File: src/rtl/mem_arbiter.sv
// mem_arbiter: CPU/host arbiter for one single-port memory; define MEM_ARB_RR_EN for round-robin ties (default: host always wins ties)
module mem_arbiter #(
  parameter int ADDR_W = 16,
  parameter int DATA_W = 16
) (
  input  logic              clk,
  input  logic              reset_n,
  input  logic              cpu_req,
  input  logic              cpu_we,
  input  logic [ADDR_W-1:0] cpu_addr,
  input  logic [DATA_W-1:0] cpu_wdata,
  input  logic              host_req,
  input  logic              host_we,
  input  logic [ADDR_W-1:0] host_addr,
  input  logic [DATA_W-1:0] host_wdata,
  input  logic [DATA_W-1:0] mem_rdata,
  output logic              mem_en,
  output logic              mem_we,
  output logic [ADDR_W-1:0] mem_addr,
  output logic [DATA_W-1:0] mem_wdata,
  output logic              cpu_gnt,
  output logic              host_gnt,
  output logic              cpu_rvalid,
  output logic              host_rvalid,
  output logic [DATA_W-1:0] rdata,
  output logic              cpu_stall
);
  typedef enum logic [1:0] {IDLE, ACCESS, RESP} state_t;
  state_t            r_state, w_next;
  logic              r_we, r_win_host;
  logic [ADDR_W-1:0] r_addr;
  logic [DATA_W-1:0] r_wdata;
  logic              w_any, w_decide, w_take, w_pick_host;
  assign w_any    = cpu_req | host_req;
  assign w_decide = (r_state == IDLE) | (r_state == RESP) | ((r_state == ACCESS) & r_we);
  assign w_take   = w_decide & w_any;
`ifdef MEM_ARB_RR_EN
  logic r_last_host;
  assign w_pick_host = host_req & (~cpu_req | ~r_last_host);
  // remember who won the last arbitration so the next tie goes to the other side
  always_ff @(posedge clk or negedge reset_n)
    if (!reset_n) r_last_host <= 1'b1;
    else if (w_take) r_last_host <= w_pick_host;
`else
  assign w_pick_host = host_req;
`endif
  // state register
  always_ff @(posedge clk or negedge reset_n)
    if (!reset_n) r_state <= IDLE;
    else r_state <= w_next;
  // next state: every decision point goes to ACCESS when anything is requesting; a read parks one cycle in RESP
  always_comb begin
    w_next = IDLE;
    if (w_decide) w_next = w_any ? ACCESS : IDLE;
    else if (r_state == ACCESS) w_next = RESP;
  end
  // capture the winner's access at the decision point; held untouched until the next decision
  always_ff @(posedge clk or negedge reset_n)
    if (!reset_n) begin
      r_addr     <= '0;
      r_wdata    <= '0;
      r_we       <= 1'b0;
      r_win_host <= 1'b0;
    end else if (w_take) begin
      r_addr     <= w_pick_host ? host_addr : cpu_addr;
      r_wdata    <= w_pick_host ? host_wdata : cpu_wdata;
      r_we       <= w_pick_host ? host_we : cpu_we;
      r_win_host <= w_pick_host;
    end
  // outputs decode straight from state so reset clears them without waiting for a clock
  always_comb begin
    mem_en      = r_state == ACCESS;
    mem_we      = mem_en & r_we;
    mem_addr    = r_addr;
    mem_wdata   = r_wdata;
    cpu_gnt     = mem_en & ~r_win_host;
    host_gnt    = mem_en & r_win_host;
    cpu_rvalid  = (r_state == RESP) & ~r_win_host;
    host_rvalid = (r_state == RESP) & r_win_host;
    rdata       = (r_state == RESP) ? mem_rdata : '0;
    cpu_stall   = reset_n & cpu_req & ~cpu_gnt;
  end
endmodule

File: config.mk
export PLATFORM = asap7
export DESIGN_NAME = mem_arbiter
export DESIGN_NICKNAME = d
export VERILOG_FILES = /design/src/rtl/mem_arbiter.sv
export SDC_FILE = /design/constraint.sdc
export NUM_CORES = 1
export LEC_CHECK = 0
export ABC_AREA = 1
export BUFFER_PORTS_ARGS = -buffer_cell BUFx2_ASAP7_75t_R
export CAP_MARGIN = 20
export CORE_UTILIZATION = 40
export CORNER = WC
export DETAILED_ROUTE_END_ITERATION = 8
export PLACE_DENSITY = 0.71
export SKIP_LAST_GASP = 1
export SYNTH_ARGS = -nofsm -noshare
export SYNTH_HDL_FRONTEND = slang
export SYNTH_SLANG_ARGS = --single-unit
File: constraint.sdc
# times in ps, capacitances in fF
create_clock -name clk -period 890 [get_ports clk]
set_clock_uncertainty 5 [all_clocks]
set_input_delay 89 -clock clk [delete_from_list [all_inputs] [get_ports clk]]
set_output_delay 89 -clock clk [all_outputs]
set_load 0.5 [all_outputs]
==> reports/qor.yml, run 1 <==
sta:
  fin_tns_setup_ps: 0
  fin_crit_sh_pct: 63.4
  setup_violations: 0
  worst_slack_ps: 325
  drv_slew: 0
  rsz0062_at_grt: "no"
  finalHoldViolations: 0
  max_freq_mhz: 1770
  worst_pin_slew_ps: 246
  maxSlewHeadroom_pct: 23.1
  period_minus_slack_ps: 565
synthesis:
  syn-cell-area_um2: 35.0
  ys.warnings.count: 1
  synth_seq_cells: 36
  synthDistinctLibCells: 15
  ys_seq_area_share_pct: 39.0
  syn_avg_cell_area_um2: 0.135
  synth_cells: 260
place:
  dp_hpwl_um: 668
  dp_cells: 487
  post-place-ws_ps: 289
  portBuffers: 140
  gp_congestion: 0.525
critical_path:
  crit_fanout: 21
  r2r_end: "mem_wdata[8]$_DFFE_PN0P_"
  crit_path_end: "mem_wdata[8]$_DFFE_PN0P_"
  cpMostUsedCell: "OAI21x1"
  startpoint: "r_state[0]$_DFF_PN0_"
  rr_worst_depth: 5
  required_ps: 954
  cp_data_arrival_time_ps: 628
  crit_type: "reg -> reg"
  path_cells: "INVx1 > OAI21x1 > NAND2x2 > BUFx2 > OAI21x1"
  cp_num_cells: 5
  reg2reg_slack_ps: 325
  end_kind: "flop"
  rr_startpoint: "r_state[0]$_DFF_PN0_"
  crit_path_top_delay_cell: "DFFASRHQNx1"
  slowest_delay_ps: 182
  cp_num_buf_inv: 2
  cp_top_family: "buffers and inverters"
  worst_setup_path_start_kind: "flop"
drt:
  m3_wirelength_um: 360
  wl_m2_um: 273
  num_vias: 2896
  routed_wl_um: 821
  drc: 0
  antenna_left: 0
  via_per_inst: 5.85
  wl_per_cell_um: 1.66
  first_pass_iters: 4
  wl_m4_um: 131
  dr.first_iter.drc_count: 68
pwr:
  pwr-share-seq_pct: 35.3
  vdd_drop_max_v: 0.00219
  netSwitchingFraction_pct: 41.5
  pwr-share-comb_pct: 54.4
  clkPwrFrac_pct: 10.3
  p_per_area_nw_per_um2: 4260
  netSwitchingPower_uw: 84.0
  p_leak_nw: 462
  p_int_uw: 118
final_layout:
  fill_cells: 504
  syn2layout_area_growth_pct: 36.0
  layout.cells.non_filler: 495
  regArea_um2: 13.6
  nets: 512
  multi_input_comb_area_um2: 17.4
  antenna-diode-count: 0
  drive_gt1_share_pct: 44.7
outcome:
  status: "completed"
die:
  die_w_um: 11.4
  die_h_um: 11.4
  ios: 141
  initial_core_util_pct: 41.0
  core_area_um2: 85.3
  fp.dieArea_um2: 129
  rows: 34
clock_network:
  clock_latency_ps: 77
  holdBufCountCts: 0
  cts_setup_buffers: 0
  htree_levels: 2
  cts_tree: "built"
  ctsResizeCount: 0
  cts_buffers: 5
  root_buffer: "BUFx2"
  clk_path_buf_depth: 2
  clkTransAtPathRegs_ps: 51
  cts_sinks: 36
global_routing:
  grt_pass1_wl_um: 1330
  gr-total-overflow: 0
  grt_pass1_vias: 2980
  grt_max_degree: 37
  grtUsageTotal_pct: 8.09
worst_hold_path:
  min_path_type: "in -> reg"
run:
  max-cap-violations: 0
[layout by cell type (no fill, tap or decap)]
cell type and count:
AND2x2 33, AND3x1 22, AOI21x1 34, BUFx2 151
BUFx3 1, BUFx8 1, DFFASRHQNx1 36, INVx1 36
INVx2 3, NAND2x1 1, NAND2x2 1, NOR2x1 2
NOR2x2 1, OAI21x1 69, TIEHIx1 36
[flip-flops by register name (all words and copies together) (netlist names)]
name and flops:
r_state 2, r_win_host 1, r_we 1, mem_addr 16, mem_wdata 16
[power groups by stage]
stage               clock [mW]  combinational, mW  sequential, mW
floorplan                    0             0.0851          0.0698
global placement             0              0.111          0.0726
detailed placement           0              0.112          0.0729
CTS                     0.0210              0.112          0.0716
global route            0.0223              0.118          0.0728
finish                  0.0208              0.110          0.0716
[per-layer routing]
metal	track usage [%]	vias up	part of all wire, %
M1	-	1139	-
M2	17.2	1485	33
M3	15.4	207	44
M4	4.38	65	16
M5	2.95	0	6.8
M6	0	0	0
M7	0	-	0
[cell families after synthesis]
| family | synth area share, % |
|---|---|
| AO/OA/AOI/OAI | 34.3 |
| other | 0.125 |
| buffers and inverters | 11.2 |
| flip-flops | 39.0 |
| AND/OR/NAND/NOR | 15.3 |
[worst min-delay path: cells and delay by family]
family                 cells  cell delay [ps]
AOI/OAI and AO/OA          2               31
buffers and inverters      1               24
[Yosys cell counts]
cell / instances / area share [%]
OAI21x1: 69 / 23
DFFASRHQNx1: 36 / 39
INVx1: 36 / 4.5
AOI21x1: 34 / 11
AND2x2: 33 / 8.3
AND3x1: 22 / 5.5
BUFx2: 17 / 3.5
BUFx12f: 3 / 2.3
INVx2: 3 / 0.50
NOR2x1: 2 / 0.50
BUFx6f: 1 / 0.42
NAND2x1: 1 / 0.25
NAND2x2: 1 / 0.42
NOR2x2: 1 / 0.42
TIEHIx1: 1 / 0.13
[metrics by stage]
step | total power, mW | cell area [um^2] | hold WS, ps | utilization [%]
after CTS | 0.205 | 47.6 | 29.3 | 55.8
after floorplan | 0.155 | 36.5 | 55.8 | -
after detailed placement | 0.185 | 46.9 | 90.6 | 55.0
after global routing | 0.213 | 47.6 | 23.6 | 55.8
final | 0.203 | 47.6 | 29.5 | 55.8
after global placement | 0.183 | 46.9 | 89.3 | 55.0
[worst min-delay path by stage]
stage / start / to / slack, ps / cells after the start
after CTS: cpu_addr[8] / mem_addr[8]$_DFFE_PN0P_ / 29 / 3
after detailed placement: mem_wdata[7]$_DFFE_PN0P_ / mem_wdata[7]$_DFFE_PN0P_ / 91 / 3
after global placement: mem_wdata[7]$_DFFE_PN0P_ / mem_wdata[7]$_DFFE_PN0P_ / 89 / 3
after floorplan: reset_n / mem_addr[0]$_DFFE_PN0P_ / 56 / 0
after global routing: cpu_addr[7] / mem_addr[7]$_DFFE_PN0P_ / 24 / 3
final: cpu_addr[11] / mem_addr[11]$_DFFE_PN0P_ / 30 / 3
[cell type report]
type | count | area share, %
multi-input combinational | 163 | 36.5
sequential | 36 | 28.7
timing repair buffer | 145 | 22.2
tap | 68 | 4.17
inverter | 39 | 3.68
tie | 36 | 3.31
clock buffer | 8 | 1.44
Note: power is estimated with default switching activity, not from simulation.
==> inputs of run 2 (changes only) <==
--- a/config.mk
+++ b/config.mk
@@ -5,13 +5,13 @@
 export SDC_FILE = /design/constraint.sdc
 export NUM_CORES = 1
 export LEC_CHECK = 0
-export ABC_AREA = 1
+export ABC_AREA = 0
 export BUFFER_PORTS_ARGS = -buffer_cell BUFx2_ASAP7_75t_R
 export CAP_MARGIN = 20
 export CORE_UTILIZATION = 40
 export CORNER = WC
 export DETAILED_ROUTE_END_ITERATION = 8
-export PLACE_DENSITY = 0.71
+export PLACE_DENSITY = 0.76
 export SKIP_LAST_GASP = 1
 export SYNTH_ARGS = -nofsm -noshare
 export SYNTH_HDL_FRONTEND = slang
==> constraint.sdc (replaced) <==
# times in ps, capacitances in fF
create_clock -name clk -period 490 [get_ports clk]
set_clock_uncertainty 5 [all_clocks]
set_input_delay 49 -clock clk [delete_from_list [all_inputs] [get_ports clk]]
set_output_delay 49 -clock clk [all_outputs]
set_load 0.5 [all_outputs]
==> reports/qor.yml, run 2 <==
critical_path:
  crit_fanout: 18
  r2r_end: "mem_addr[10]$_DFFE_PN0P_"
  rr_startpoint: "r_state[1]$_DFF_PN0_"
  reg2reg_slack_ps: 108
  startpoint: "r_state[1]$_DFF_PN0_"
  crit_path_end: "rdata[6]"
  cp_num_cells: 3
  crit_type: "reg -> out"
  slowest_delay_ps: 129
  cp_top_family: "buffers and inverters"
  path_cells: "INVx1 > AND3x1 > BUFx2"
  worst_setup_path_start_kind: "flop"
  rr_worst_depth: 3
  end_kind: "output pin"
  crit_path_top_delay_cell: "DFFASRHQNx1"
  cp_data_arrival_time_ps: 409
  required_ps: 436
  cp_num_buf_inv: 2
synthesis:
  synthDistinctLibCells: 16
  yosysTopAreaCell: "DFFASRHQNx1"
  ys.warnings.count: 1
  syn-cell-area_um2: 31.9
  async_flop_share_pct: 100
  yosys_most_used_dff: "DFFASRHQNx1"
  synth.area.top_cells: "DFFASRHQNx1 43%, AO21x1 19%, OA21x2 11%, AND2x2 9.3%, AND3x1 6.0%"
  synth_seq_cells: 36
  ys_top_cells_by_count: "68 x AO21x1, 37 x INVx1, 36 x DFFASRHQNx1, 34 x AND2x2, 33 x OA21x2"
  synth_cells: 257
  ys_seq_area_share_pct: 42.8
  synth.most_common_cell: "AO21x1"
  syn_avg_cell_area_um2: 0.124
  synth.top_cell.area_share_pct: 42.8
pwr:
  p_int_uw: 261
  pwr-share-comb_pct: 55.2
  netSwitchingFraction_pct: 33.1
  p_per_area_nw_per_um2: 8710
  clkPwrFrac_pct: 9.7
  p_leak_nw: 460
  netSwitchingPower_uw: 129
  vdd_drop_max_v: 0.00268
  pwr-share-seq_pct: 35.1
sta:
  drv_slew: 0
  fin_crit_sh_pct: 94.4
  period_minus_slack_ps: 463
  maxSlewHeadroom_pct: 26.8
  max_freq_mhz: 2160
  finalHoldViolations: 0
  worst_slack_ps: 27.4
  setup_violations: 0
  worst_pin_slew_ps: 234
  rsz0062_at_grt: "no"
  fin_tns_setup_ps: 0
final_layout:
  antenna-diode-count: 0
  fill_cells: 471
  final_cell_mix: "152 x BUFx2, 67 x AO21x1, 36 x INVx1, 36 x DFFASRHQNx1, 36 x TIEHIx1"
  syn2layout_area_growth_pct: 40.6
  multi_input_comb_area_um2: 14.8
  drive_gt1_share_pct: 53.1
  final_common_cell: "BUFx2"
  layout.cells.non_filler: 490
  regArea_um2: 13.6
  nets: 511
die:
  die_h_um: 10.9
  die_w_um: 10.9
  core_area_um2: 76.5
  initial_core_util_pct: 41.7
  rows: 32
  fp.dieArea_um2: 120
  ios: 141
outcome:
  status: "completed"
run:
  max-cap-violations: 0
place:
  post-place-ws_ps: 106
  dp_cells: 481
  gp_congestion: 0.524
  portBuffers: 140
  dp_hpwl_um: 613
clock_network:
  htree_levels: 2
  root_buffer: "BUFx2"
  clkTransAtPathRegs_ps: 50
  cts_buffers: 5
  cts_tree: "built"
  cts_sinks: 36
  clk_path_buf_depth: 2
  clock_latency_ps: 77
drt:
  routed_wl_um: 784
  wl_m4_um: 98
  drc: 0
  wl_per_cell_um: 1.60
  wl_m2_um: 295
  dr.first_iter.drc_count: 73
  num_vias: 2810
  first_pass_iters: 2
  m3_wirelength_um: 328
  antenna_left: 0
  via_per_inst: 5.73
worst_hold_path:
  worstHoldPathCells: 3
  min_path_type: "in -> reg"
global_routing:
  grtUsageTotal_pct: 8.05
  grt_pass1_vias: 2757
  grt_pass1_wl_um: 1250
  gr-total-overflow: 0
  grt_max_degree: 37
[run 2: per-stage QoR]
stage	hold WS, ps	instance area [um^2]	total power, mW	utilization, %
6_report	18.6	44.9	0.391	58.7
5_1_grt	12.3	44.9	0.409	58.7
4_1_cts	1.46	44.8	0.394	58.6
3_5_place_dp	95.4	44.1	0.357	57.7
3_3_place_gp	94.2	44.1	0.354	57.7
2_1_floorplan	15.8	33.4	0.299	-
[run 2: cells by family (layout without fill, tap and decap cells)]
family / count (synthesis) / after routing / share of synthesized area (%)
compound gates: 102 / 102 / 29.6
simple gates: 60 / 60 / 16.6
buf+inv: 58 / 192 / 10.9
flops: 36 / 36 / 42.8
other cells: 1 / 36 / 0.137
[run 2: repair_timing]
| action | 4_1_cts | 5_1_grt |
|---|---|---|
| resized for setup | 0 | 0 |
| setup buffers | 0 | 0 |
| hold buffers | 0 | 1 |
| hold endpoints to repair | 0 | 1 |
| endpoints found under the setup margin | 0 | 0 |
[run 2: worst min-delay path by stage]
stage / startpoint / end
after floorplan: reset_n / mem_addr[0]$_DFFE_PN0P_
after global placement: cpu_req / r_win_host$_DFFE_PN0P_
after detailed placement: cpu_req / r_win_host$_DFFE_PN0P_
after CTS: cpu_req / r_win_host$_DFFE_PN0P_
after global routing: cpu_addr[8] / mem_addr[8]$_DFFE_PN0P_
final: cpu_addr[11] / mem_addr[11]$_DFFE_PN0P_
[run 2: routing by layer]
layer  global-route usage [%]  vias to the layer above  part of all wire (%)
M3                       14.2                      208                    42
M1                          -                     1135                     -
M6                          0                        0                     0
M4                       4.42                       66                    13
M2                       17.3                     1401                    38
M7                          0                        -                     0
M5                       4.00                        0                   7.8
[run 2: worst register-to-register path, delay by kind of cell, from the launching register on]
| kind | cells | stage delay [ps] |
|---|---|---|
| compound gates | 2 | 134 |
| simple gates | 1 | 87 |
| flops | 1 | 129 |
[run 2: layout make-up]
class | instances | area share, %
Sequential cell | 36 | 30.4
Tie cell | 36 | 3.51
Inverter | 38 | 3.77
Tap cell | 64 | 4.16
Clock buffer | 8 | 1.53
Multi-Input combinational cell | 162 | 32.9
Timing Repair Buffer | 146 | 23.7
[run 2: power groups by stage]
stage | clock [mW] | sequential (mW) | combinational [mW]
final | 0.0380 | 0.137 | 0.216
after global routing | 0.0407 | 0.139 | 0.229
after CTS | 0.0385 | 0.137 | 0.218
after detailed placement | 0 | 0.140 | 0.218
after global placement | 0 | 0.139 | 0.215
after floorplan | 0 | 0.138 | 0.161
==> inputs of run 3 (changes only) <==
==> constraint.sdc (replaced) <==
# times in ps, capacitances in fF
create_clock -name clk -period 370 [get_ports clk]
set_clock_uncertainty 5 [all_clocks]
set_input_delay 37 -clock clk [delete_from_list [all_inputs] [get_ports clk]]
set_output_delay 37 -clock clk [all_outputs]
set_load 0.5 [all_outputs]
==> reports/qor.yml, run 3 (synthesis gave the netlist of run 2 again) <==
global_routing:
  grt_max_degree: 37
  grt_pass1_vias: 2869
  gr-total-overflow: 0
  grtUsageTotal_pct: 8.42
  grt_pass1_wl_um: 1310
die:
  core_area_um2: 76.5
  initial_core_util_pct: 41.7
  rows: 32
  fp.dieArea_um2: 120
  die_w_um: 10.9
  die_h_um: 10.9
  ios: 141
pwr:
  p_leak_nw: 515
  netSwitchingPower_uw: 181
  pwr-share-seq_pct: 32.6
  clkPwrFrac_pct: 9.1
  p_int_uw: 372
  pwr-share-comb_pct: 58.3
  vdd_drop_max_v: 0.00384
  p_per_area_nw_per_um2: 11800
  netSwitchingFraction_pct: 32.7
clock_network:
  clock_latency_ps: 76
  clk_path_buf_depth: 2
  cts_sinks: 36
  cts_tree: "built"
  htree_levels: 2
  root_buffer: "BUFx2"
  clkTransAtPathRegs_ps: 53
  cts_buffers: 5
sta:
  hold_slack_ps: 6.47
  max_freq_mhz: 2670
  period_minus_slack_ps: 375
  fin_crit_sh_pct: 101
  worst_slack_ps: -4.93
  drv_slew: 0
  finalHoldViolations: 0
  maxSlewHeadroom_pct: 25.1
  rsz0062_at_grt: "yes"
  fin_tns_setup_ps: -33.0
  setup_violations: 13
  worst_pin_slew_ps: 240
drt:
  routed_wl_um: 821
  wl_per_cell_um: 1.63
  via_per_inst: 5.85
  dr.first_iter.drc_count: 59
  first_pass_iters: 2
  num_vias: 2942
  drc: 0
  antenna_left: 0
worst_hold_path:
  min_path_type: "in -> reg"
critical_path:
  worst_setup_path_start_kind: "flop"
  slowest_delay_ps: 106
  reg2reg_slack_ps: 12
  cp_data_arrival_time_ps: 333
  cpMostUsedCell: "BUFx3"
  required_ps: 328
  path_cells: "BUFx3 > BUFx6f > AND3x4 > NOR2x1 > BUFx3"
  crit_fanout: 5
  end_kind: "output pin"
  crit_type: "reg -> out"
  crit_path_top_delay_cell: "DFFASRHQNx1"
place:
  portBuffers: 140
  post-place-ws_ps: 36.9
  dp_hpwl_um: 644
  dp_cells: 491
  gp_congestion: 0.521
final_layout:
  final_util_pct: 61.2
  nets: 524
  drive_gt1_share_pct: 54.9
  syn2layout_area_growth_pct: 46.6
  final_common_cell: "BUFx2"
  layout.cells.non_filler: 503
  final_cell_mix: "135 x BUFx2, 67 x AO21x1, 36 x DFFASRHQNx1, 36 x TIEHIx1, 35 x INVx1"
  antenna-diode-count: 0
outcome:
  status: "complete, but fails checks"
  violations: "negative setup slack"
run:
  max-cap-violations: 0
## run 3: cell types whose count changed in the layout (fill, tap and decap cells not counted), moves of 2 or more
cell    change
INVx4       +2
BUFx3      +22
BUFx2      -17
BUFx6f      +6
## run 3: area by class of cell
type | count | area (um^2)
tap | 64 | 1.87
inverter | 38 | 1.74
clock inverter | 1 | 0.0875
multi-input combinational | 162 | 14.9
timing repair buffer | 159 | 12.4
clock buffer | 7 | 0.612
sequential | 36 | 13.6
tie | 36 | 1.57
fill | 462 | 29.7
## run 3: timing repair
action / 4_1_cts / 5_1_grt
gates resized for setup: 32 / 3
setup buffers: 2 / 0
hold endpoints to repair: 1 / 0
hold buffers: 1 / 0
setup endpoints to repair: 19 / 20
cloned: 1 / 0
pin swaps: 1 / 2
## run 3: worst max-delay path, delay by kind of cell (launching register included)
| family | cells | cell delay, ps |
|---|---|---|
| buf+inv | 3 | 97 |
| flops | 1 | 105 |
| simple gates | 2 | 53 |
## run 3: worst paths after layout
path / startpoint / endpoint / depth (start not counted)
worst max-delay path: r_state[1]$_DFF_PN0_ / cpu_stall / 5
worst min-delay path: cpu_addr[3] / mem_addr[3]$_DFFE_PN0P_ / 3
worst max register to register: r_state[1]$_DFF_PN0_ / mem_addr[12]$_DFFE_PN0P_ / 5
worst min register to register: r_we$_DFFE_PN0P_ / r_state[1]$_DFF_PN0_ / 1
max in group asynchronous: reset_n / mem_addr[13]$_DFFE_PN0P_ / 2
min in group asynchronous: reset_n / r_win_host$_DFFE_PN0P_ / 2
## run 3: metrics by stage
| stage | instance area (um^2) | total power, mW |
|---|---|---|
| after detailed placement | 45.0 | 0.487 |
| after global placement | 45.0 | 0.482 |
| after CTS | 46.8 | 0.556 |
| after global routing | 46.8 | 0.578 |
| after floorplan | 33.4 | 0.396 |
| final | 46.8 | 0.553 |
## run 3: metal layers
metal	GRT usage, %	up-vias	wire length, um
M1	-	1161	-
M2	18.5	1477	306
M3	15.1	238	351
M4	4.15	66	105
M5	3.90	0	58
M6	0	0	0
M7	0	-	0
## run 3: power groups by stage
stage,Sequential (mW),Clock [mW],Combinational [mW]
detailed placement,0.184,0,0.303
global route,0.183,0.0537,0.342
CTS,0.180,0.0511,0.324
global placement,0.183,0,0.299
floorplan,0.183,0,0.213
finish,0.180,0.0506,0.322
